The PDK used here is ASAP7 with modified .lib files: the timing, capacitance and power values were changed, while the .lef, .gds and wire RC files are unchanged. All results below are for the modified .lib, and differ from what the original PDK gives.

File: config.mk
export PLATFORM = asap7
export DESIGN_NAME = uart_tx_arbiter
export DESIGN_NICKNAME = d
export VERILOG_FILES = /design/src/rtl/uart_tx_arbiter.sv
export SDC_FILE = /design/constraint.sdc
export NUM_CORES = 1
export LEC_CHECK = 0
export BUFFER_PORTS_ARGS = -buffer_cell BUFx3_ASAP7_75t_R
export CAP_MARGIN = 40
export CORE_AREA = 1 1 7.8 8
export CORNER = TC
export CTS_BUF_LIST = BUFx4_ASAP7_75t_R
export DETAILED_ROUTE_END_ITERATION = 6
export DIE_AREA = 0 0 8.8 9
export HOLD_SLACK_MARGIN = 8.0
export PLACE_DENSITY = 0.82
export SYNTH_ARGS = -nofsm -noshare
export SYNTH_HDL_FRONTEND = slang
export SYNTH_SLANG_ARGS = --single-unit
export TC_NLDM_LIB_FILES = /design/modified/asap7sc7p5t_AO_RVT_TT_nldm_211120.lib /design/modified/asap7sc7p5t_INVBUF_RVT_TT_nldm_220122.lib /design/modified/asap7sc7p5t_OA_RVT_TT_nldm_211120.lib /design/modified/asap7sc7p5t_SIMPLE_RVT_TT_nldm_211120.lib /design/modified/asap7sc7p5t_SEQ_RVT_TT_nldm_220123.lib
File: constraint.sdc
# times in ps, capacitances in fF
create_clock -name clk -period 380 [get_ports clk]
set_input_delay 76 -clock clk [delete_from_list [all_inputs] [get_ports clk]]
set_output_delay 76 -clock clk [all_outputs]
set_load 0.5 [all_outputs]
File: src/rtl/uart_tx_arbiter.sv
// Round-robin arbiter that shares one UART transmitter among NREQ requesters:
// grants one requester, latches its byte/parity settings, strobes the transmitter and tracks busy_tx.
module uart_tx_arbiter #(
    parameter int unsigned DWIDTH       = 8,
    parameter int unsigned NREQ         = 4,
    parameter int unsigned BUSY_TIMEOUT = 16,
    localparam int unsigned IDW         = $clog2(NREQ),
    localparam int unsigned CW          = $clog2(BUSY_TIMEOUT + 1)
) (
    input  logic                     clk,
    input  logic                     rst,
    input  logic [NREQ-1:0]          req,
    input  logic [NREQ*DWIDTH-1:0]   req_data,
    input  logic [NREQ-1:0]          req_parity_en,
    input  logic [NREQ-1:0]          req_parity_type,
    output logic [NREQ-1:0]          gnt,
    input  logic                     busy_tx,
    output logic [DWIDTH-1:0]        p_data_tx,
    output logic                     data_valid_tx,
    output logic                     parity_en,
    output logic                     parity_type,
    output logic [IDW-1:0]           grant_id,
    output logic                     arb_busy,
    output logic                     tx_done,
    output logic                     timeout_err
);

    typedef enum logic [1:0] {S_IDLE, S_START, S_DRAIN} state_t;

    state_t              r_state,   w_state_next;
    logic [IDW-1:0]      r_rr_ptr,  w_rr_ptr_next;
    logic [NREQ-1:0]     r_gnt,     w_gnt_next;
    logic [DWIDTH-1:0]   r_data,    w_data_next;
    logic                r_pen,     w_pen_next;
    logic                r_ptype,   w_ptype_next;
    logic [IDW-1:0]      r_id,      w_id_next;
    logic [CW-1:0]       r_cnt,     w_cnt_next;
    logic                r_done,    w_done_next;
    logic                r_tout,    w_tout_next;

    logic                w_found;
    logic [IDW-1:0]      w_win;
    logic [IDW-1:0]      w_id_succ;

    // First set request searching upward from the round-robin pointer, wrapping at NREQ.
    always_comb begin
        int unsigned idx;
        w_found = 1'b0;
        w_win   = '0;
        idx     = 0;
        for (int unsigned k = 0; k < NREQ; k++) begin
            idx = (32'(r_rr_ptr) + k) % NREQ;
            if (!w_found && req[idx]) begin
                w_found = 1'b1;
                w_win   = IDW'(idx);
            end
        end
    end

    assign w_id_succ = (32'(r_id) == NREQ - 1) ? '0 : r_id + 1'b1;

    always_comb begin
        w_state_next  = r_state;
        w_rr_ptr_next = r_rr_ptr;
        w_gnt_next    = '0;
        w_data_next   = r_data;
        w_pen_next    = r_pen;
        w_ptype_next  = r_ptype;
        w_id_next     = r_id;
        w_cnt_next    = r_cnt;
        w_done_next   = 1'b0;
        w_tout_next   = 1'b0;
        unique case (r_state)
            S_IDLE: begin
                // The grant pulse occupies one IDLE cycle; the following edge enters START.
                if (r_gnt != '0) begin
                    w_state_next = S_START;
                    w_cnt_next   = '0;
                end else if (w_found) begin
                    w_gnt_next[w_win] = 1'b1;
                    w_data_next       = req_data[32'(w_win)*DWIDTH +: DWIDTH];
                    w_pen_next        = req_parity_en[w_win];
                    w_ptype_next      = req_parity_type[w_win];
                    w_id_next         = w_win;
                end
            end
            S_START: begin
                w_cnt_next = r_cnt + 1'b1;
                if (busy_tx) begin
                    w_state_next = S_DRAIN;
                end else if (r_cnt + 1'b1 == CW'(BUSY_TIMEOUT)) begin
                    w_state_next  = S_IDLE;
                    w_tout_next   = 1'b1;
                    w_rr_ptr_next = w_id_succ;
                end
            end
            S_DRAIN: begin
                if (!busy_tx) begin
                    w_state_next  = S_IDLE;
                    w_done_next   = 1'b1;
                    w_rr_ptr_next = w_id_succ;
                end
            end
            default: w_state_next = S_IDLE;
        endcase
    end

    always_ff @(posedge clk) begin
        if (!rst) begin
            r_state  <= S_IDLE;
            r_rr_ptr <= '0;
            r_gnt    <= '0;
            r_data   <= '0;
            r_pen    <= 1'b0;
            r_ptype  <= 1'b0;
            r_id     <= '0;
            r_cnt    <= '0;
            r_done   <= 1'b0;
            r_tout   <= 1'b0;
        end else begin
            r_state  <= w_state_next;
            r_rr_ptr <= w_rr_ptr_next;
            r_gnt    <= w_gnt_next;
            r_data   <= w_data_next;
            r_pen    <= w_pen_next;
            r_ptype  <= w_ptype_next;
            r_id     <= w_id_next;
            r_cnt    <= w_cnt_next;
            r_done   <= w_done_next;
            r_tout   <= w_tout_next;
        end
    end

    assign gnt           = r_gnt;
    assign p_data_tx     = r_data;
    assign data_valid_tx = (r_state == S_START);
    assign parity_en     = r_pen;
    assign parity_type   = r_ptype;
    assign grant_id      = r_id;
    assign arb_busy      = (r_state != S_IDLE);
    assign tx_done       = r_done;
    assign timeout_err   = r_tout;

endmodule

File: asap7_excerpts/config.mk
# Some lines of asap7/config.mk
# A value set with ?= is a default, which the design's own settings replace.
export DONT_USE_CELLS          = *x1p*_ASAP7* *xp*_ASAP7*
export DONT_USE_CELLS          += SDF* ICG*
export IO_PLACER_H             ?= M4
export IO_PLACER_V             ?= M5
export PLACE_DENSITY ?= 0.60
export MIN_ROUTING_LAYER       ?= M2
export MIN_CLK_ROUTING_LAYER   ?= M4
export MAX_ROUTING_LAYER       ?= M7
File: asap7_excerpts/tech.lef
# Some lines of asap7/lef/asap7_tech_1x_201209.lef
LAYER M2
  TYPE ROUTING ;
  DIRECTION HORIZONTAL ;
  WIDTH 0.018 ;
  PITCH 0.045 0.036 ;
END M2
LAYER M3
  TYPE ROUTING ;
  DIRECTION VERTICAL ;
  PITCH 0.036 ;
  WIDTH 0.018 ;
END M3
LAYER M4
  TYPE ROUTING ;
  DIRECTION HORIZONTAL ;
  PITCH 0.048 ;
  WIDTH 0.024 ;
END M4
LAYER M5
  TYPE ROUTING ;
  DIRECTION VERTICAL ;
  PITCH 0.048 ;
  WIDTH 0.024 ;
END M5
LAYER M6
  TYPE ROUTING ;
  DIRECTION HORIZONTAL ;
  PITCH 0.064 ;
  WIDTH 0.032 ;
END M6
LAYER M7
  TYPE ROUTING ;
  DIRECTION VERTICAL ;
  PITCH 0.064 ;
  WIDTH 0.032 ;
  TYPE ROUTING ;
  DIRECTION VERTICAL ;
END M7
# Some lines of asap7/lef/asap7sc7p5t_28_R_1x_220121a.lef
SITE asap7sc7p5t
  CLASS CORE ;
  SIZE 0.054 BY 0.270 ;
END asap7sc7p5t
File: asap7_excerpts/setRC.tcl
# Some lines of asap7/setRC.tcl
# Resistance in kohm and capacitance in fF, per um of wire. Final timing uses extracted values instead.
set_layer_rc -layer M2 -resistance 4.62311E-02 -capacitance 1.84542E-01
set_layer_rc -layer M3 -resistance 3.63251E-02 -capacitance 1.53955E-01
set_layer_rc -layer M4 -resistance 2.03083E-02 -capacitance 1.89434E-01
set_layer_rc -layer M5 -resistance 1.93005E-02 -capacitance 1.71593E-01
set_layer_rc -layer M6 -resistance 1.18619E-02 -capacitance 1.76146E-01
set_layer_rc -layer M7 -resistance 1.25311E-02 -capacitance 1.47030E-01
set_wire_rc -signal -resistance 3.23151E-02 -capacitance 1.73323E-01
set_wire_rc -clock -resistance 5.13971E-02 -capacitance 1.44549E-01
File: asap7_excerpts/modified/cells.lib
/* modified .lib (not the original values) */
/* Excerpt of the modified library that the flow read. It holds, for a selection of cell families,
   the type with the most instances after synthesis of the first run. It also covers part of the
   worst setup path after layout of the first run. Some of that path's arcs have their delay table,
   with only the index points near the path's slews and loads. Of an arc's conditions, only those
   that set its delay on the path are kept. Further tables are examples, with their first few index
   points only. All files have the units and conditions of the first. Everything else is left out.
   */
/* /design/modified/asap7sc7p5t_AO_RVT_TT_nldm_211120.lib (modified) */
library (asap7sc7p5t_AO_RVT_TT_nldm_211120) {
  delay_model : table_lookup;
  capacitive_load_unit (1,ff);
  leakage_power_unit : "1pW";
  time_unit : "1ps";
  voltage_unit : "1V";
  nom_voltage : 0.7;
  lu_table_template (delay_template_7x7_x1) {
    variable_1 : input_net_transition;
    variable_2 : total_output_net_capacitance;
  }
  power_lut_template (power_template_7x7_x1) {
    variable_1 : input_transition_time;
    variable_2 : total_output_net_capacitance;
  }
  cell (AO21x1_ASAP7_75t_R) {
    area : 0.08748;
    leakage_power () {
      value : 289.986;
    }
    pin (Y) {
      direction : output;
      function : "(A1 * A2) + (B)";
      timing () {
        related_pin : "B";
        timing_sense : positive_unate;
        timing_type : combinational;
        when : "(!A1 * A2)";
        cell_fall (delay_template_7x7_x1) {
          index_1 ("5, 10, 20");
          index_2 ("0.72, 1.44");
          values ( \
            "26.0125, 29.8265", \
            "27.573, 31.3874", \
            "30.7718, 34.5607" \
          );
        }
      }
      internal_power () {
        related_pin : "B";
        when : "(!A1 * !A2)";
        rise_power (power_template_7x7_x1) {
          index_1 ("5, 10");
          index_2 ("0.72, 1.44");
          values ( \
            "0.137458, 0.142971", \
            "0.1318, 0.137002" \
          );
        }
      }
    }
    pin (A1) {
      direction : input;
      capacitance : 0.533784;
    }
    pin (A2) {
      direction : input;
      capacitance : 0.547219;
    }
    pin (B) {
      direction : input;
      capacitance : 0.547908;
    }
  }
  cell (AO221x1_ASAP7_75t_R) {
    area : 0.1458;
    pin (Y) {
      direction : output;
      function : "(A1 * A2) + (B1 * B2) + (C)";
      timing () {
        related_pin : "A2";
        timing_sense : positive_unate;
        timing_type : combinational;
        when : "(A1 * B1 * !B2 * !C)";
        cell_fall (delay_template_7x7_x1) {
          index_1 ("10, 20");
          index_2 ("0.72, 1.44, 2.88, 5.76");
          values ( \
            "38.4155, 42.9078, 50.3327, 63.2343", \
            "41.2, 45.6983, 53.1376, 66.024" \
          );
        }
      }
    }
    pin (A1) {
      direction : input;
      capacitance : 0.453034;
    }
    pin (A2) {
      direction : input;
      capacitance : 0.420102;
    }
    pin (B1) {
      direction : input;
      capacitance : 0.497123;
    }
    pin (B2) {
      direction : input;
      capacitance : 0.465556;
    }
    pin (C) {
      direction : input;
      capacitance : 0.462392;
    }
  }
}
/* /design/modified/asap7sc7p5t_INVBUF_RVT_TT_nldm_220122.lib (modified) */
library (asap7sc7p5t_INVBUF_RVT_TT_nldm_211120) {
  lu_table_template (delay_template_7x7_x1) {
    variable_1 : input_net_transition;
    variable_2 : total_output_net_capacitance;
  }
  cell (BUFx2_ASAP7_75t_R) {
    area : 0.0729;
    leakage_power () {
      value : 308.323;
    }
    pin (Y) {
      direction : output;
      function : "A";
    }
    pin (A) {
      direction : input;
      capacitance : 0.411395;
    }
  }
  cell (BUFx3_ASAP7_75t_R) {
    area : 0.08748;
    pin (Y) {
      direction : output;
      function : "A";
      timing () {
        related_pin : "A";
        timing_sense : positive_unate;
        timing_type : combinational;
        cell_fall (delay_template_7x7_x1) {
          index_1 ("40, 80");
          index_2 ("5.76, 11.52");
          values ( \
            "40.2689, 48.1049", \
            "50.7699, 58.8739" \
          );
        }
      }
    }
    pin (A) {
      direction : input;
      capacitance : 0.484784;
    }
  }
  cell (INVx1_ASAP7_75t_R) {
    area : 0.04374;
    leakage_power () {
      value : 69.0644;
    }
    pin (Y) {
      direction : output;
      function : "!A";
      timing () {
        related_pin : "A";
        timing_sense : negative_unate;
        timing_type : combinational;
        cell_rise (delay_template_7x7_x1) {
          index_1 ("5, 10, 20");
          index_2 ("0.72, 1.44");
          values ( \
            "5.73293, 8.16824", \
            "7.22047, 9.6412", \
            "9.62236, 12.6729" \
          );
        }
      }
    }
    pin (A) {
      direction : input;
      capacitance : 0.452547;
    }
  }
}
/* /design/modified/asap7sc7p5t_OA_RVT_TT_nldm_211120.lib (modified) */
library (asap7sc7p5t_OA_RVT_TT_nldm_211120) {
  lu_table_template (delay_template_7x7_x1) {
    variable_1 : input_net_transition;
    variable_2 : total_output_net_capacitance;
  }
  cell (OA211x2_ASAP7_75t_R) {
    area : 0.11664;
    leakage_power () {
      value : 228.162;
    }
    pin (Y) {
      direction : output;
      function : "(A1 * B * C) + (A2 * B * C)";
      timing () {
        related_pin : "A1";
        timing_sense : positive_unate;
        timing_type : combinational;
        cell_rise (delay_template_7x7_x1) {
          index_1 ("5, 10, 20");
          index_2 ("1.44, 2.88");
          values ( \
            "23.9653, 27.7792", \
            "25.2488, 29.0676", \
            "28.0684, 31.8733" \
          );
        }
      }
    }
    pin (A1) {
      direction : input;
      capacitance : 0.47833;
    }
    pin (A2) {
      direction : input;
      capacitance : 0.50657;
    }
    pin (B) {
      direction : input;
      capacitance : 0.385936;
    }
    pin (C) {
      direction : input;
      capacitance : 0.396365;
    }
  }
}
/* /design/modified/asap7sc7p5t_SIMPLE_RVT_TT_nldm_211120.lib (modified) */
library (asap7sc7p5t_SIMPLE_RVT_TT_nldm_211120) {
  lu_table_template (delay_template_7x7_x1) {
    variable_1 : input_net_transition;
    variable_2 : total_output_net_capacitance;
  }
  power_lut_template (power_template_7x7_x1) {
    variable_1 : input_transition_time;
    variable_2 : total_output_net_capacitance;
  }
  cell (AND2x2_ASAP7_75t_R) {
    area : 0.08748;
    leakage_power () {
      value : 170.756;
    }
    pin (Y) {
      direction : output;
      function : "(A * B)";
      timing () {
        related_pin : "B";
        timing_sense : positive_unate;
        timing_type : combinational;
        cell_fall (delay_template_7x7_x1) {
          index_1 ("20, 40");
          index_2 ("1.44, 2.88");
          values ( \
            "31.4405, 35.4284", \
            "39.7741, 43.9004" \
          );
        }
      }
      internal_power () {
        related_pin : "B";
        rise_power (power_template_7x7_x1) {
          index_1 ("5, 10, 20");
          index_2 ("1.44, 2.88");
          values ( \
            "0.124319, 0.129947", \
            "0.121918, 0.127484", \
            "0.117592, 0.120823" \
          );
        }
      }
    }
    pin (A) {
      direction : input;
      capacitance : 0.492993;
    }
    pin (B) {
      direction : input;
      capacitance : 0.536848;
    }
  }
  cell (AND2x4_ASAP7_75t_R) {
    area : 0.1458;
    pin (Y) {
      direction : output;
      function : "(A * B)";
      timing () {
        related_pin : "A";
        timing_sense : positive_unate;
        timing_type : combinational;
        cell_fall (delay_template_7x7_x1) {
          index_1 ("40, 80, 160");
          index_2 ("2.88, 5.76, 11.52");
          values ( \
            "40.5648, 44.568, 51.4697", \
            "52.8396, 57.2692, 64.4271", \
            "70.4869, 75.3076, 82.8968" \
          );
        }
      }
    }
    pin (A) {
      direction : input;
      capacitance : 1.04328;
    }
    pin (B) {
      direction : input;
      capacitance : 1.00615;
    }
  }
  cell (NAND2x1_ASAP7_75t_R) {
    area : 0.08748;
    leakage_power () {
      value : 128.642;
    }
    pin (Y) {
      direction : output;
      function : "(!A) + (!B)";
      timing () {
        related_pin : "A";
        timing_sense : negative_unate;
        timing_type : combinational;
        cell_rise (delay_template_7x7_x1) {
          index_1 ("5, 10, 20");
          index_2 ("0.72, 1.44");
          values ( \
            "9.85825, 12.6742", \
            "11.4879, 14.3963", \
            "14.9632, 17.8168" \
          );
        }
      }
    }
    pin (A) {
      direction : input;
      capacitance : 0.901067;
    }
    pin (B) {
      direction : input;
      capacitance : 0.901201;
    }
  }
  cell (NOR2x1_ASAP7_75t_R) {
    area : 0.08748;
    leakage_power () {
      value : 136.224;
    }
    pin (Y) {
      direction : output;
      function : "(!A * !B)";
      timing () {
        related_pin : "A";
        timing_sense : negative_unate;
        timing_type : combinational;
        cell_rise (delay_template_7x7_x1) {
          index_1 ("5, 10, 20");
          index_2 ("0.72, 1.44");
          values ( \
            "7.78677, 10.1407", \
            "9.04829, 11.4208", \
            "11.0512, 13.6912" \
          );
        }
      }
    }
    pin (A) {
      direction : input;
      capacitance : 0.841142;
    }
    pin (B) {
      direction : input;
      capacitance : 0.854431;
    }
  }
  cell (OR3x1_ASAP7_75t_R) {
    area : 0.08748;
    leakage_power () {
      value : 137.313;
    }
    pin (Y) {
      direction : output;
      function : "(A) + (B) + (C)";
      timing () {
        related_pin : "A";
        timing_sense : positive_unate;
        timing_type : combinational;
        cell_rise (delay_template_7x7_x1) {
          index_1 ("5, 10");
          index_2 ("0.72, 1.44");
          values ( \
            "12.1073, 14.8921", \
            "13.6322, 16.4118" \
          );
        }
      }
    }
    pin (A) {
      direction : input;
      capacitance : 0.597424;
    }
    pin (B) {
      direction : input;
      capacitance : 0.558593;
    }
    pin (C) {
      direction : input;
      capacitance : 0.558881;
    }
  }
  cell (XOR2x2_ASAP7_75t_R) {
    area : 0.16038;
    leakage_power () {
      value : 437.91;
    }
    pin (Y) {
      direction : output;
      function : "(A * !B) + (!A * B)";
      timing () {
        related_pin : "A";
        timing_sense : positive_unate;
        timing_type : combinational;
        when : "!B";
        cell_rise (delay_template_7x7_x1) {
          index_1 ("5, 10");
          index_2 ("1.44, 2.88");
          values ( \
            "21.9495, 25.672", \
            "23.0989, 26.8189" \
          );
        }
      }
    }
    pin (A) {
      direction : input;
      capacitance : 0.653794;
    }
    pin (B) {
      direction : input;
      capacitance : 0.690142;
    }
  }
}
/* /design/modified/asap7sc7p5t_SEQ_RVT_TT_nldm_220123.lib (modified) */
library (asap7sc7p5t_SEQ_RVT_TT_nldm_220123) {
  lu_table_template (delay_template_7x7) {
    variable_1 : input_net_transition;
    variable_2 : total_output_net_capacitance;
  }
  power_lut_template (passive_power_template_7x1) {
    variable_1 : input_transition_time;
  }
  cell (DFFHQNx1_ASAP7_75t_R) {
    area : 0.2916;
    leakage_power () {
      value : 342.308;
    }
    pin (QN) {
      direction : output;
      function : "IQN";
      timing () {
        related_pin : "CLK";
        timing_sense : non_unate;
        timing_type : rising_edge;
        cell_fall (delay_template_7x7) {
          index_1 ("10, 20, 40");
          index_2 ("1.44, 2.88, 5.76");
          values ( \
            "53.9375, 62.5036, 75.3031", \
            "57.3086, 65.8729, 78.6756", \
            "63.107, 71.6696, 84.4744" \
          );
        }
      }
    }
    pin (CLK) {
      direction : input;
      capacitance : 0.384536;
      internal_power () {
        when : "(!D * !QN)";
        fall_power (passive_power_template_7x1) {
          index_1 ("5, 10, 20");
          values ( \
            "0.470546, 0.467732, 0.462895" \
          );
        }
      }
    }
    pin (D) {
      direction : input;
      capacitance : 0.452646;
    }
    ff (IQN,IQNN) {
      clocked_on : "CLK";
      next_state : "!D";
    }
  }
}
# results with the modified .lib
# Word level (Yosys, flattened, before mapping)

Cells that the tools add are included.

Input port bits: 47
Word-level logic and storage cells: 91
Register bits after elaboration: 27
Output and inout bits: 20

Multiplexer cells: 36
Reduce and logical (&&, ||, !) cells: 19
Add/sub/neg operators: 5
$lt $le $gt $ge: 6
Eq/ne operators: 9
Bitwise logic cells: 5
Shift-type cells: 1

Operator list:

| kind                                                                  | number |
|---|---|
| 32-bit by 6-bit indexed part select with 8-bit output                 | 1 |
| 2-bit two-way mux                                                     | 12 |
| 2-bit by 3-bit < comparator with 1-bit output (second input constant) | 5 |
| 1-bit two-way mux                                                     | 13 |
| 1-bit binary-select mux with 2-bit select                             | 6 |
| 5-bit one-hot mux with 2 select lines                                 | 1 |
| 2-bit != test (second input constant)                                 | 3 |
| 2-bit one-hot mux with 3 select lines                                 | 1 |
| 3-bit AND reduction                                                   | 2 |
| 2-bit nonzero test                                                    | 3 |
| 5-bit by 1-bit adder with 5-bit output (second input constant)        | 1 |
| 5-bit == test (second input constant)                                 | 1 |
| 5-bit two-way mux                                                     | 1 |
| 1-bit NOT                                                             | 5 |
| 2-bit by 1-bit adder with 2-bit output (second input constant)        | 2 |
| 2-bit adder (second input constant)                                   | 2 |
| 2-bit == test (second input constant)                                 | 2 |
| 1-bit logical AND                                                     | 4 |
| 2-bit one-hot mux with 2 select lines                                 | 1 |
| 2-bit AND reduction                                                   | 2 |
| 4-bit AND reduction                                                   | 1 |
| 4-bit nonzero test                                                    | 1 |
| 4-bit OR reduction                                                    | 1 |
| 1-bit zero test                                                       | 3 |
| other kinds (7)                                                       | 7 |

# Logic depth before layout (Yosys ltp)

Gate-level depths: netlist of the first run.

Depth after elaboration: 16
Mapped depth: 9
Gate-level depth less buffers: 6

# Worst setup path after synthesis of the first run

OpenSTA, ideal clock, no wires.

Path kind: register to register
From: register r_state[0]
To: register r_data[2] (netlist: p_data_tx[2])
Stages on the path, launching flop included: 8
Clock period less this slack: 324.7 ps
Arrival: 303.5 ps
Path buffers: 2
Slack: 55.3 ps
Setup time: 21.3 ps
Required time: 358.7 ps
Cell sequence: DFFHQNx1 BUFx3 AND4x1 AND3x2 BUFx3 AND5x1 OA31x2 AO221x2

Longest elaborated chain between the ends: 2

RTL lines:

| item                          | line | RTL |
|---|---|---|
| from (decl)                   | 30   | `state_t r_state, w_state_next;` |
| from (signal assigned)        | 121  | `r_state <= w_state_next;` |
| 2-bit zero test               | 73   | `unique case (r_state)` |
| 3-bit AND reduction (no line) | --   |  |
| to (signal assigned)          | 124  | `r_data <= w_data_next;` |
| to (decl)                     | 33   | `logic [DWIDTH-1:0] r_data, w_data_next;` |

No other way between the ends.
A chain may end at the register's enable or synchronous reset.

# Final worst setup path of the first run

From: register r_rr_ptr[1]
To: register r_data[0] (netlist: p_data_tx[0])

Longest elaborated chain between the ends: 13
Elaborated cells between the ends (all ways): 27
Classes of those cells: add/sub: 3; shift: 1; mux: 16; reduce/logical: 7

RTL lines:

| item                                                                                            | line | RTL |
|---|---|---|
| from (decl)                                                                                     | 31   | `logic [IDW-1:0] r_rr_ptr, w_rr_ptr_next;` |
| from (signal assigned)                                                                          | 122  | `r_rr_ptr <= w_rr_ptr_next;` |
| parallel branches: the longest is 13 deep, another holds 2-bit by 1-bit adder with 2-bit output | --   |  |

Parallel ways; which one is timed is not known. The select of a mux whose other input is x is not followed.

# Cells and area after synthesis of the first run, for the excerpt's cell types

Instances and area:

| cell type        | number | total area (um^2) |
|---|---|---|
| INVx1            | 29     | 1.268 |
| DFFHQNx1         | 27     | 7.873 |
| AND2x2           | 20     | 1.750 |
| AO21x1           | 17     | 1.487 |
| AO221x1          | 8      | 1.166 |
| OA211x2          | 8      | 0.933 |
| AND2x4           | 7      | 1.021 |
| NAND2x1          | 7      | 0.612 |
| BUFx2            | 6      | 0.437 |
| OR3x1            | 5      | 0.437 |
| NOR2x1           | 4      | 0.350 |
| BUFx3            | 3      | 0.262 |
| XOR2x2           | 1      | 0.160 |
| other types (15) | 45     | 5.584 |
| total            | 187    | 23.343 |

# Slew, load and delay along the final worst setup path of the first run

With extracted wires. A load is pins plus wire; the timer also models wire resistance, so a delay can differ from the table's value at that load.

Path kind: register to register
Launch clock arrival: 62.1 ps

Arc by arc:

| cell type | timing arc | edges      | wire delay to the input (ps) | slew at the input (ps) | fanout | output load (fF) | arc delay (ps) | output arrival (ps) |
|---|---|---|---|---|---|---|---|---|
| DFFHQNx1  | CLK->QN    | rise->fall | 0.0                          | 28.7                   | 6      | 4.78             | 76.7           | 138.7 |
| AND2x4    | A->Y       | fall->fall | 0.4                          | 51.0                   | 1      | 0.62             | 40.7           | 179.8 |
| AO21x1    | B->Y       | fall->fall | 0.0                          | 9.8                    | 2      | 1.35             | 30.8           | 210.7 |
| AO221x1   | A2->Y      | fall->fall | 0.1                          | 17.6                   | 7      | 4.96             | 61.2           | 272.0 |
| BUFx3     | A->Y       | fall->fall | 0.4                          | 52.8                   | 9      | 7.27             | 45.3           | 317.7 |
| AND2x2    | B->Y       | fall->fall | 0.8                          | 26.9                   | 1      | 0.73             | 32.3           | 350.9 |
| AO21x1    | B->Y       | fall->fall | 0.1                          | 10.1                   | 1      | 0.55             | 26.7           | 377.6 |
| AO221x1   | A2->Y      | fall->fall | 0.1                          | 11.0                   | 1      | 0.51             | 37.4           | 415.0 |

Arrival: 415.1 ps
Required time: 440.9 ps
Slack: 25.9 ps

# results with the modified .lib
==> impl_metrics.json, run 1 <==
{
  "worstHoldEndpoint": "timeout_err",
  "drtIter0Drc": 59,
  "yosys.area.top_type_share_pct": 33.7,
  "cap_violations": 0,
  "end_kind": "flop",
  "synth-seq-cells": 27,
  "maxSlewViolCount": 0,
  "fp.coreArea_um2": 45.6,
  "rsz0062_at_grt": "no",
  "floorplan.initialDensity_pct": 51.2,
  "synth.avg_cell_area_um2": 0.125,
  "drive_above_1_share_pct": 49.4,
  "synth_flop_cell": "DFFHQNx1",
  "grt_max_degree": 26,
  "fin_nets": 301,
  "place_area_um2": 30.0,
  "cp_top_family": "compound AO/OA/AOI/OAI gates",
  "relSlewSlack_pct": 77.3,
  "cts_resized": 0,
  "drt_first_pass_iters": 3,
  "yosys.area_share.simple_pct": 29.0,
  "worstHoldPathCells": 3,
  "ys_async_sr_fraction_pct": 0,
  "p_per_area_mw_per_mm2": 10600,
  "cts_htree_levels": 1,
  "path_cells": "AND2x4, AO21x1, AO221x1, BUFx3, AND2x2, AO21x1, AO221x1",
  "grt_pass1_wl_um": 762,
  "setup_viol": 0,
  "drc_errors": 0,
  "grt-ovfl-total": 0,
  "vias_per_cell": 6.13,
  "rr_endpoint": "p_data_tx[0]",
  "start_kind": "flop",
  "synth_top_cell_by_area": "DFFHQNx1",
  "die_w_um": 8.80,
  "clkSinkCount": 27,
  "syn_inst": 187,
  "cp.buffers_inverters": 1,
  "ys_types": 28,
  "timing.final.crit_share_pct": 93.2,
  "outcome": "finished, final reports clean",
  "ys_warn_count": 1,
  "postCtsSetupRepairBufs": 0,
  "max_freq_mhz": 2820,
  "critPathMaxFanout": 9,
  "synth_xor_area_share_pct": 0.687,
  "setup_tns_ps": 0,
  "worst_pin_slew_ps": 72.6,
  "hold_violations": 0,
  "skew_ps": 3.16,
  "worstHoldStart": "busy_tx",
  "critPathKind": "flop to flop",
  "timing.rr.start": "r_rr_ptr[1]",
  "stdcell_area_um2": 30.4,
  "wire_per_inst_um": 1.56,
  "synth_nets": 234,
  "synth_comb_area_leader": "simple AND/OR/NAND/NOR gates",
  "cp_slowest_stage_delay_ps": 77,
  "layout_common_cells": "BUFx3 (74), INVx1 (29), DFFHQNx1 (27)",
  "diodes": 0,
  "synth_compound_area_share_pct": 25.7,
  "io_pins": 67,
  "required_ps": 441,
  "clk_path_buf_depth": 2,
  "reg2reg_depth": 7,
  "hold_buffers": 0,
  "root_buffer": "BUFx4",
  "min_period_ps": 354,
  "die_area_um2": 79.2,
  "clkLatencyLatePin_ps": 62,
  "gp_congestion": 0.518,
  "placementRows": 25,
  "path_clk_slew_ps": 29,
  "numPortBuffers": 66,
  "syn_area_um2": 23.3,
  "routed_wl_um": 472,
  "grt_usage_pct": 7.58,
  "synth-adder-area-share_pct": 0,
  "yosysSeqAreaShare_pct": 33.7,
  "ant_nets": 0,
  "cp_slowest_cell": "DFFHQNx1",
  "area_delta_synth_final_pct": 30.2,
  "ir_drop_mv": 2.89,
  "cts_tree": "built",
  "dieHeight_um": 9,
  "num_vias": 1857,
  "regToRegSetupSlack_ps": 26,
  "cts-buffers-inserted": 3,
  "synth_area_leaders": "DFFHQNx1 (34%), AND2x2 (7.5%), AO21x1 (6.4%), INVx1 (5.4%), AND3x1 (5.2%)",
  "cellLeakagePower_uw": 0.0494,
  "utilization_pct": 66.7,
  "grt_pass1_vias": 1837,
  "dpl.hpwl_um": 385,
  "final_common_cell": "BUFx3",
  "min_path_type": "input port to flop",
  "worstPathArrival_ps": 415
}
[through the flow]
step	std cells	worst slack, ps	hold slack, ps	power, µW
after floorplan	187	55.3	69.2	232
after global placement	299	20.5	71.1	285
after detailed placement	299	15.9	72.9	285
after CTS	303	27.1	41.4	323
after global routing	303	14.7	41.4	335
final	303	25.9	41.8	322
[cells by family (layout without fill, tap and decap cells)]
kind of cell,count (synthesis),after routing
flip-flops,27,27
AO/OA/AOI/OAI,49,49
XOR/XNOR,1,1
AND/OR/NAND/NOR,69,69
buffers and inverters,41,107
[power by group]
group | internal [µW] | switching (µW) | total, µW
combinational | 100 | 74.7 | 175
sequential | 97.6 | 9.39 | 107
clock | 18.3 | 21.8 | 40.1
[worst max path at each step]
| stage | end | slack, ps | depth (start not counted) | startpoint |
|---|---|---|---|---|
| final | p_data_tx[0] | 26 | 7 | r_rr_ptr[1] |
| after global routing | p_data_tx[0] | 15 | 7 | r_rr_ptr[1] |
| after CTS | p_data_tx[0] | 27 | 7 | r_rr_ptr[1] |
| after detailed placement | p_data_tx[0] | 16 | 8 | req[0] |
| after global placement | p_data_tx[0] | 21 | 8 | req[0] |
| after floorplan | p_data_tx[2] | 55 | 7 | r_state[0] |
[synthesized netlist by cell type, types with 2 or more instances]
library cell,count
NAND2x1,7
AO221x2,3
OAI21x1,3
AND2x2,20
OA21x2,4
OA211x2,8
OA31x2,3
AND2x4,7
AO21x1,17
BUFx6f,2
AND5x1,7
BUFx3,3
INVx1,29
NOR2x1,4
OR3x1,5
AND3x1,14
DFFHQNx1,27
AND4x1,2
AO221x1,8
BUFx2,6
[cell type report]
type | count | area (µm²)
clock buffers | 3 | 0.306
clock inverters | 1 | 0.0729
fillers | 256 | 15.2
inverters | 29 | 1.27
multi-input cells | 119 | 12.9
flip-flops and latches | 27 | 7.87
well taps | 50 | 1.46
repair buffers | 74 | 6.47
[routing by layer]
metal,GRT usage [%],wire (µm),vias to the layer above
M7,0,0,-
M6,0,0,0
M5,4.67,45,0
M4,3.28,54,36
M3,13.5,196,116
M2,16.1,175,920
M1,-,-,785
[flip-flops by register name, summed over array words and instances (netlist names)]
register     cells
tx_done          1
timeout_err      1
parity_en        1
p_data_tx        8
r_state          2
r_cnt            5
parity_type      1
r_rr_ptr         2
grant_id         2
gnt              4
[worst min-delay path, stage by stage]
cell	delay [ps]
BUFx3	16
INVx1	9
AND3x1	20
Note: power is estimated with default switching activity, not from simulation.
==> inputs of run 2 (changes only) <==
--- a/config.mk
+++ b/config.mk
@@ -7,13 +7,13 @@
 export LEC_CHECK = 0
 export BUFFER_PORTS_ARGS = -buffer_cell BUFx3_ASAP7_75t_R
 export CAP_MARGIN = 40
-export CORE_AREA = 1 1 7.8 8
+export CORE_AREA = 1.2 1.2 8 8.2
 export CORNER = TC
 export CTS_BUF_LIST = BUFx4_ASAP7_75t_R
 export DETAILED_ROUTE_END_ITERATION = 6
-export DIE_AREA = 0 0 8.8 9
+export DIE_AREA = 0 0 9.2 9.4
 export HOLD_SLACK_MARGIN = 8.0
-export PLACE_DENSITY = 0.82
+export PLACE_DENSITY_LB_ADDON = 0.05
 export SYNTH_ARGS = -nofsm -noshare
 export SYNTH_HDL_FRONTEND = slang
 export SYNTH_SLANG_ARGS = --single-unit
# results with the modified .lib
==> run 2 against run 1 <==
Net effect:
- flip-flop and latch count did not move
- sequential power barely moved
- clock skew is 0.42 ps lower
- first-iteration DRC count is 25% lower
- global-route usage down 0.67 points
- largest cell class unchanged
==> impl_metrics.json, run 2 (synthesis gave the netlist of run 1 again) <==
{
  "ant_nets": 0,
  "relSlewSlack_pct": 77.2,
  "worstPathArrival_ps": 413,
  "largest_reg_flops": 8,
  "setup_tns_ps": 0,
  "timing.final.crit_share_pct": 92.4,
  "numPortBuffers": 66,
  "setup_viol": 0,
  "maxSlewViolCount": 0,
  "die_w_um": 9.20,
  "drive_above_1_share_pct": 49.2,
  "root_buffer": "BUFx4",
  "vias_per_cell": 6.18,
  "drt_first_pass_iters": 3,
  "cts_resized": 0,
  "ir_drop_mv": 2.53,
  "clkSinkCount": 27,
  "postCtsSetupRepairBufs": 0,
  "cap_violations": 0,
  "placementRows": 25,
  "required_ps": 442,
  "skew_ps": 2.74,
  "floorplan.initialDensity_pct": 51.2,
  "fp.coreArea_um2": 45.6,
  "total_power_uw": 320,
  "final_cells": 302,
  "cts_htree_levels": 1,
  "worst_pin_slew_ps": 72.9,
  "dr_wl_m3_um": 190,
  "dpl.hpwl_um": 399,
  "routed_wl_um": 486,
  "min_path_type": "input port to flop",
  "io_pins": 67,
  "p_per_area_mw_per_mm2": 10500,
  "diodes": 0,
  "critPathKind": "flop to flop",
  "dieHeight_um": 9.40,
  "wire_per_inst_um": 1.61,
  "grt_usage_pct": 6.92,
  "min_period_ps": 351,
  "area_delta_synth_final_pct": 30.9,
  "clk_path_buf_depth": 2,
  "outcome": "finished, final reports clean",
  "hold_ws_ps": 41.6,
  "cellLeakagePower_uw": 0.0494,
  "hold_buffers": 0,
  "layout_common_cells": "BUFx3 (73), INVx1 (29), DFFHQNx1 (27)",
  "start_kind": "flop",
  "rsz0062_at_grt": "no",
  "clkLatencyLatePin_ps": 63,
  "grt_pass1_wl_um": 787,
  "final_common_cell": "BUFx3",
  "critPathMaxFanout": 8,
  "gp_congestion": 0.519,
  "die_area_um2": 86.5,
  "numPlacedInstances": 298,
  "m2Wirelength_um": 201,
  "regToRegSetupSlack_ps": 29,
  "drc_errors": 0,
  "fin_nets": 300,
  "cts-buffers-inserted": 3,
  "end_kind": "flop",
  "max_freq_mhz": 2850,
  "drtIter0Drc": 44,
  "grt-ovfl-total": 0,
  "hold_violations": 0,
  "grt_pass1_vias": 1781,
  "grt_max_degree": 26,
  "path_clk_slew_ps": 31,
  "routed-wl-m4_um": 57,
  "cts_tree": "built",
  "num_vias": 1865
}
[run 2: cell count changes in the layout (fill, tap and decap cells not counted), sizes merged]
cell and change:
BUF -1, CKINVDC +1, INV -1
[run 2: critical path, stage by stage (launching register included)]
cell,delay (ps)
DFFHQNx1,78
AND2x4,41
AO21x1,31
AO221x1,57
BUFx3,43
AND2x2,33
AO21x1,26
AO221x1,38
[run 2: final timing paths]
path | startpoint | to | cells after the start
max | r_rr_ptr[1] | p_data_tx[0] | 7
min | busy_tx | tx_done | 3
max reg2reg | r_rr_ptr[1] | p_data_tx[0] | 7
min reg2reg | r_cnt[3] | r_cnt[3] | 2
[run 2: area by class of cell]
cell class / count / area [µm²]
clock buffer: 3 / 0.306
clock inverter: 1 / 0.321
fill: 255 / 15.0
inverter: 29 / 1.27
multi-input combinational: 119 / 12.9
sequential: 27 / 7.87
tap: 50 / 1.46
timing repair buffer: 73 / 6.39
[run 2: where the power goes]
group	internal, µW	switching (µW)	leakage (µW)
logic	97.0	73.8	0.0394
registers	97.5	8.95	0.00896
clock network	19.3	23.8	0.00100
[run 2: per-layer routing]
metal	track usage, %	share of wire, %
M2	16.0	41
M7	0	0
M3	11.7	39
M4	3.10	12
M6	0	0
M5	3.20	7.4
[run 2: metrics by stage]
| step | setup slack [ps] | area [µm²] | util (%) |
|---|---|---|---|
| finish | 28.7 | 30.6 | 67.1 |
| global route | 17.0 | 30.6 | 67.1 |
| global placement | 24.4 | 29.9 | 65.7 |
| CTS | 28.2 | 30.6 | 67.1 |
| floorplan | 55.3 | 23.3 | - |
| detailed placement | 19.9 | 29.9 | 65.7 |
==> inputs of run 3 (changes only) <==
--- a/config.mk
+++ b/config.mk
@@ -5,13 +5,14 @@
 export SDC_FILE = /design/constraint.sdc
 export NUM_CORES = 1
 export LEC_CHECK = 0
+export ABC_AREA = 1
 export BUFFER_PORTS_ARGS = -buffer_cell BUFx3_ASAP7_75t_R
 export CAP_MARGIN = 40
-export CORE_AREA = 1.2 1.2 8 8.2
+export CORE_AREA = 1.2 1.2 9 9.2
 export CORNER = TC
 export CTS_BUF_LIST = BUFx4_ASAP7_75t_R
 export DETAILED_ROUTE_END_ITERATION = 6
-export DIE_AREA = 0 0 9.2 9.4
+export DIE_AREA = 0 0 10.2 10.4
 export HOLD_SLACK_MARGIN = 8.0
 export PLACE_DENSITY_LB_ADDON = 0.05
 export SYNTH_ARGS = -nofsm -noshare
# results with the modified .lib
==> run 3 against run 2 <==
Net effect:
- die area rose by 23%
- fmax is 3.1% higher
- cell count increased by 31%
- first-iteration DRC count fell by 30%
- core utilization decreased by 3.8 points
- routed wire length up 17%
==> impl_metrics.json, run 3 <==
{
  "layout_common_cells": "NOR2x1 (84), BUFx3 (67), INVx1 (47)",
  "max_freq_mhz": 2930,
  "skew_ps": 3.49,
  "numPortBuffers": 66,
  "ys_types": 27,
  "drive_above_1_share_pct": 31.1,
  "worstPathArrival_ps": 389,
  "hold_buffers": 0,
  "min_path_type": "input port to flop",
  "rr_endpoint": "p_data_tx[5]",
  "p_per_area_mw_per_mm2": 11200,
  "ys_warn_count": 1,
  "vias_per_cell": 5.74,
  "area_delta_synth_final_pct": 22.1,
  "critPathKind": "flop to flop",
  "reg2reg_depth": 13,
  "dpl.hpwl_um": 486,
  "synth-seq-cells": 27,
  "yosys.area.top_type_share_pct": 25.1,
  "grt_usage_pct": 6.73,
  "outcome": "finished, final reports clean",
  "min_period_ps": 341,
  "grt_pass1_vias": 2293,
  "rsz0062_at_grt": "no",
  "syn_area_um2": 31.3,
  "worst_pin_slew_ps": 113,
  "synthTopCellsByCount": "NOR2x1 (84), INVx1 (47), DFFHQNx1 (27)",
  "fin_ws_ps": 39.2,
  "synth_flop_cell": "DFFHQNx1",
  "drc_errors": 0,
  "synth_top_cell_by_area": "DFFHQNx1",
  "yosysMostFrequentCell": "NOR2x1",
  "worstHoldEndpoint": "grant_id[1]",
  "worstHoldStart": "rst",
  "floorplan.initialDensity_pct": 51.8,
  "worst_path_most_repeated_cell": "NOR2x1",
  "end_kind": "flop",
  "synth_area_leaders": "DFFHQNx1 (25%), NOR2x1 (23%), NOR3x1 (10%), INVx1 (6.6%), NAND2x1 (5.3%)",
  "regToRegSetupSlack_ps": 39,
  "synth.avg_cell_area_um2": 0.114,
  "cts-buffers-inserted": 3,
  "ys_async_sr_fraction_pct": 0,
  "final_common_cell": "NOR2x1",
  "setup_tns_ps": 0,
  "drt_first_pass_iters": 2,
  "routed_wl_um": 571,
  "maxSlewViolCount": 0,
  "diodes": 0,
  "placementRows": 29,
  "postCtsSetupRepairBufs": 0,
  "ant_nets": 0,
  "cp_slowest_stage_delay_ps": 86,
  "relSlewSlack_pct": 64.8,
  "cap_violations": 0,
  "path_clk_slew_ps": 31,
  "cts_resized": 0,
  "critPathMaxFanout": 12,
  "fin_nets": 386,
  "timing.final.crit_share_pct": 89.7,
  "cp_slowest_cell": "DFFHQNx1",
  "cellLeakagePower_uw": 0.0545,
  "gp_congestion": 0.546,
  "grt-ovfl-total": 0,
  "dp_slack_ps": 43.2,
  "die_w_um": 10.2,
  "io_pins": 67,
  "required_ps": 428,
  "clk_path_buf_depth": 2,
  "syn_inst": 274,
  "grt_pass1_wl_um": 944,
  "path_cells": "BUFx3, NOR2x1, NOR2x1, NOR2x1, NOR2x2, NOR2x1, NOR2x1, NOR2x1, NOR2x2, NAND2x1, NOR3x1, NOR2x1, OAI21x1",
  "cts_tree": "built",
  "yosysSeqAreaShare_pct": 25.1,
  "synth_nets": 321,
  "root_buffer": "BUFx4",
  "wire_per_inst_um": 1.44,
  "die_area_um2": 106,
  "worstHoldPathCells": 2,
  "fp.coreArea_um2": 60.5,
  "clkSinkCount": 27,
  "start_kind": "flop",
  "timing.rr.start": "r_rr_ptr[0]",
  "drtIter0Drc": 31,
  "hold_violations": 0,
  "clkLatencyLatePin_ps": 63,
  "dieHeight_um": 10.4,
  "cts_htree_levels": 1,
  "num_vias": 2272,
  "largest_reg_flops": 8,
  "setup_viol": 0,
  "grt_max_degree": 24,
  "ir_drop_mv": 2.57
}
run 3: cell count changes in the layout (fill, tap and decap cells not counted), sizes merged, moves of 12 or more:
cell / before / now
INV: 29 / 50
NOR3: 1 / 20
AND3: 15 / 3
NOR2: 4 / 92
AND2: 27 / 2
NAND2: 7 / 20
run 3: how the worst max path moves through the flow:
| stage | cells past startpoint | slack, ps | from | end |
|---|---|---|---|---|
| 6_report | 13 | 39 | r_rr_ptr[0] | p_data_tx[5] |
| 5_1_grt | 13 | 20 | r_rr_ptr[0] | p_data_tx[5] |
| 4_1_cts | 13 | 39 | r_rr_ptr[0] | p_data_tx[5] |
| 3_5_place_dp | 13 | 43 | r_rr_ptr[0] | p_data_tx[5] |
| 3_3_place_gp | 13 | 49 | r_rr_ptr[0] | p_data_tx[5] |
| 2_1_floorplan | 14 | 90 | r_rr_ptr[0] | p_data_tx[5] |
run 3: power by group:
| group | leakage, µW | internal [µW] | switching [µW] |
|---|---|---|---|
| Clock | 0.000982 | 19.0 | 23.3 |
| Combinational | 0.0446 | 120 | 140 |
| Sequential | 0.00898 | 106 | 17.1 |
run 3: through the flow:
stage	total power [µW]	cells	instance area [µm²]	util (%)	hold WS, ps
floorplan	326	274	31.3	-	62.5
global placement	388	392	37.8	62.6	64.5
detailed placement	390	392	37.8	62.6	64.2
CTS	430	396	38.2	63.3	39.1
global route	448	396	38.2	63.3	38.5
finish	427	396	38.2	63.3	39.3
run 3: cell families (layout without fill, tap and decap cells):
logic type | count (synthesis) | after routing | share of synthesized area [%]
compound gates | 41 | 41 | 14.1
xor+xnor | 3 | 3 | 1.54
buf+inv | 57 | 121 | 10.9
flops | 27 | 27 | 25.1
simple gates | 146 | 146 | 48.3
run 3: cell type report:
class                      count  area [µm²]
timing repair buffer          68        6.01
multi-input combinational    190        20.0
tap                           58        1.69
inverter                      49        2.22
sequential                    27        7.87
fill                         379        22.2
clock inverter                 1       0.102
clock buffer                   3       0.306
run 3: layer usage:
metal	routed length [µm]	GRT usage, %	vias to the layer above
M7	0	0	-
M1	-	-	974
M5	32	2.76	0
M2	228	14.3	1159
M3	262	13.3	102
M6	0	0	0
M4	47	2.46	37
run 3: worst max-delay path, delay by kind of cell (launching register included):
kind / cells / cell delay, ps
AO/OA/AOI/OAI: 1 / 7
buffers and inverters: 1 / 48
flip-flops: 1 / 86
AND/OR/NAND/NOR: 11 / 180
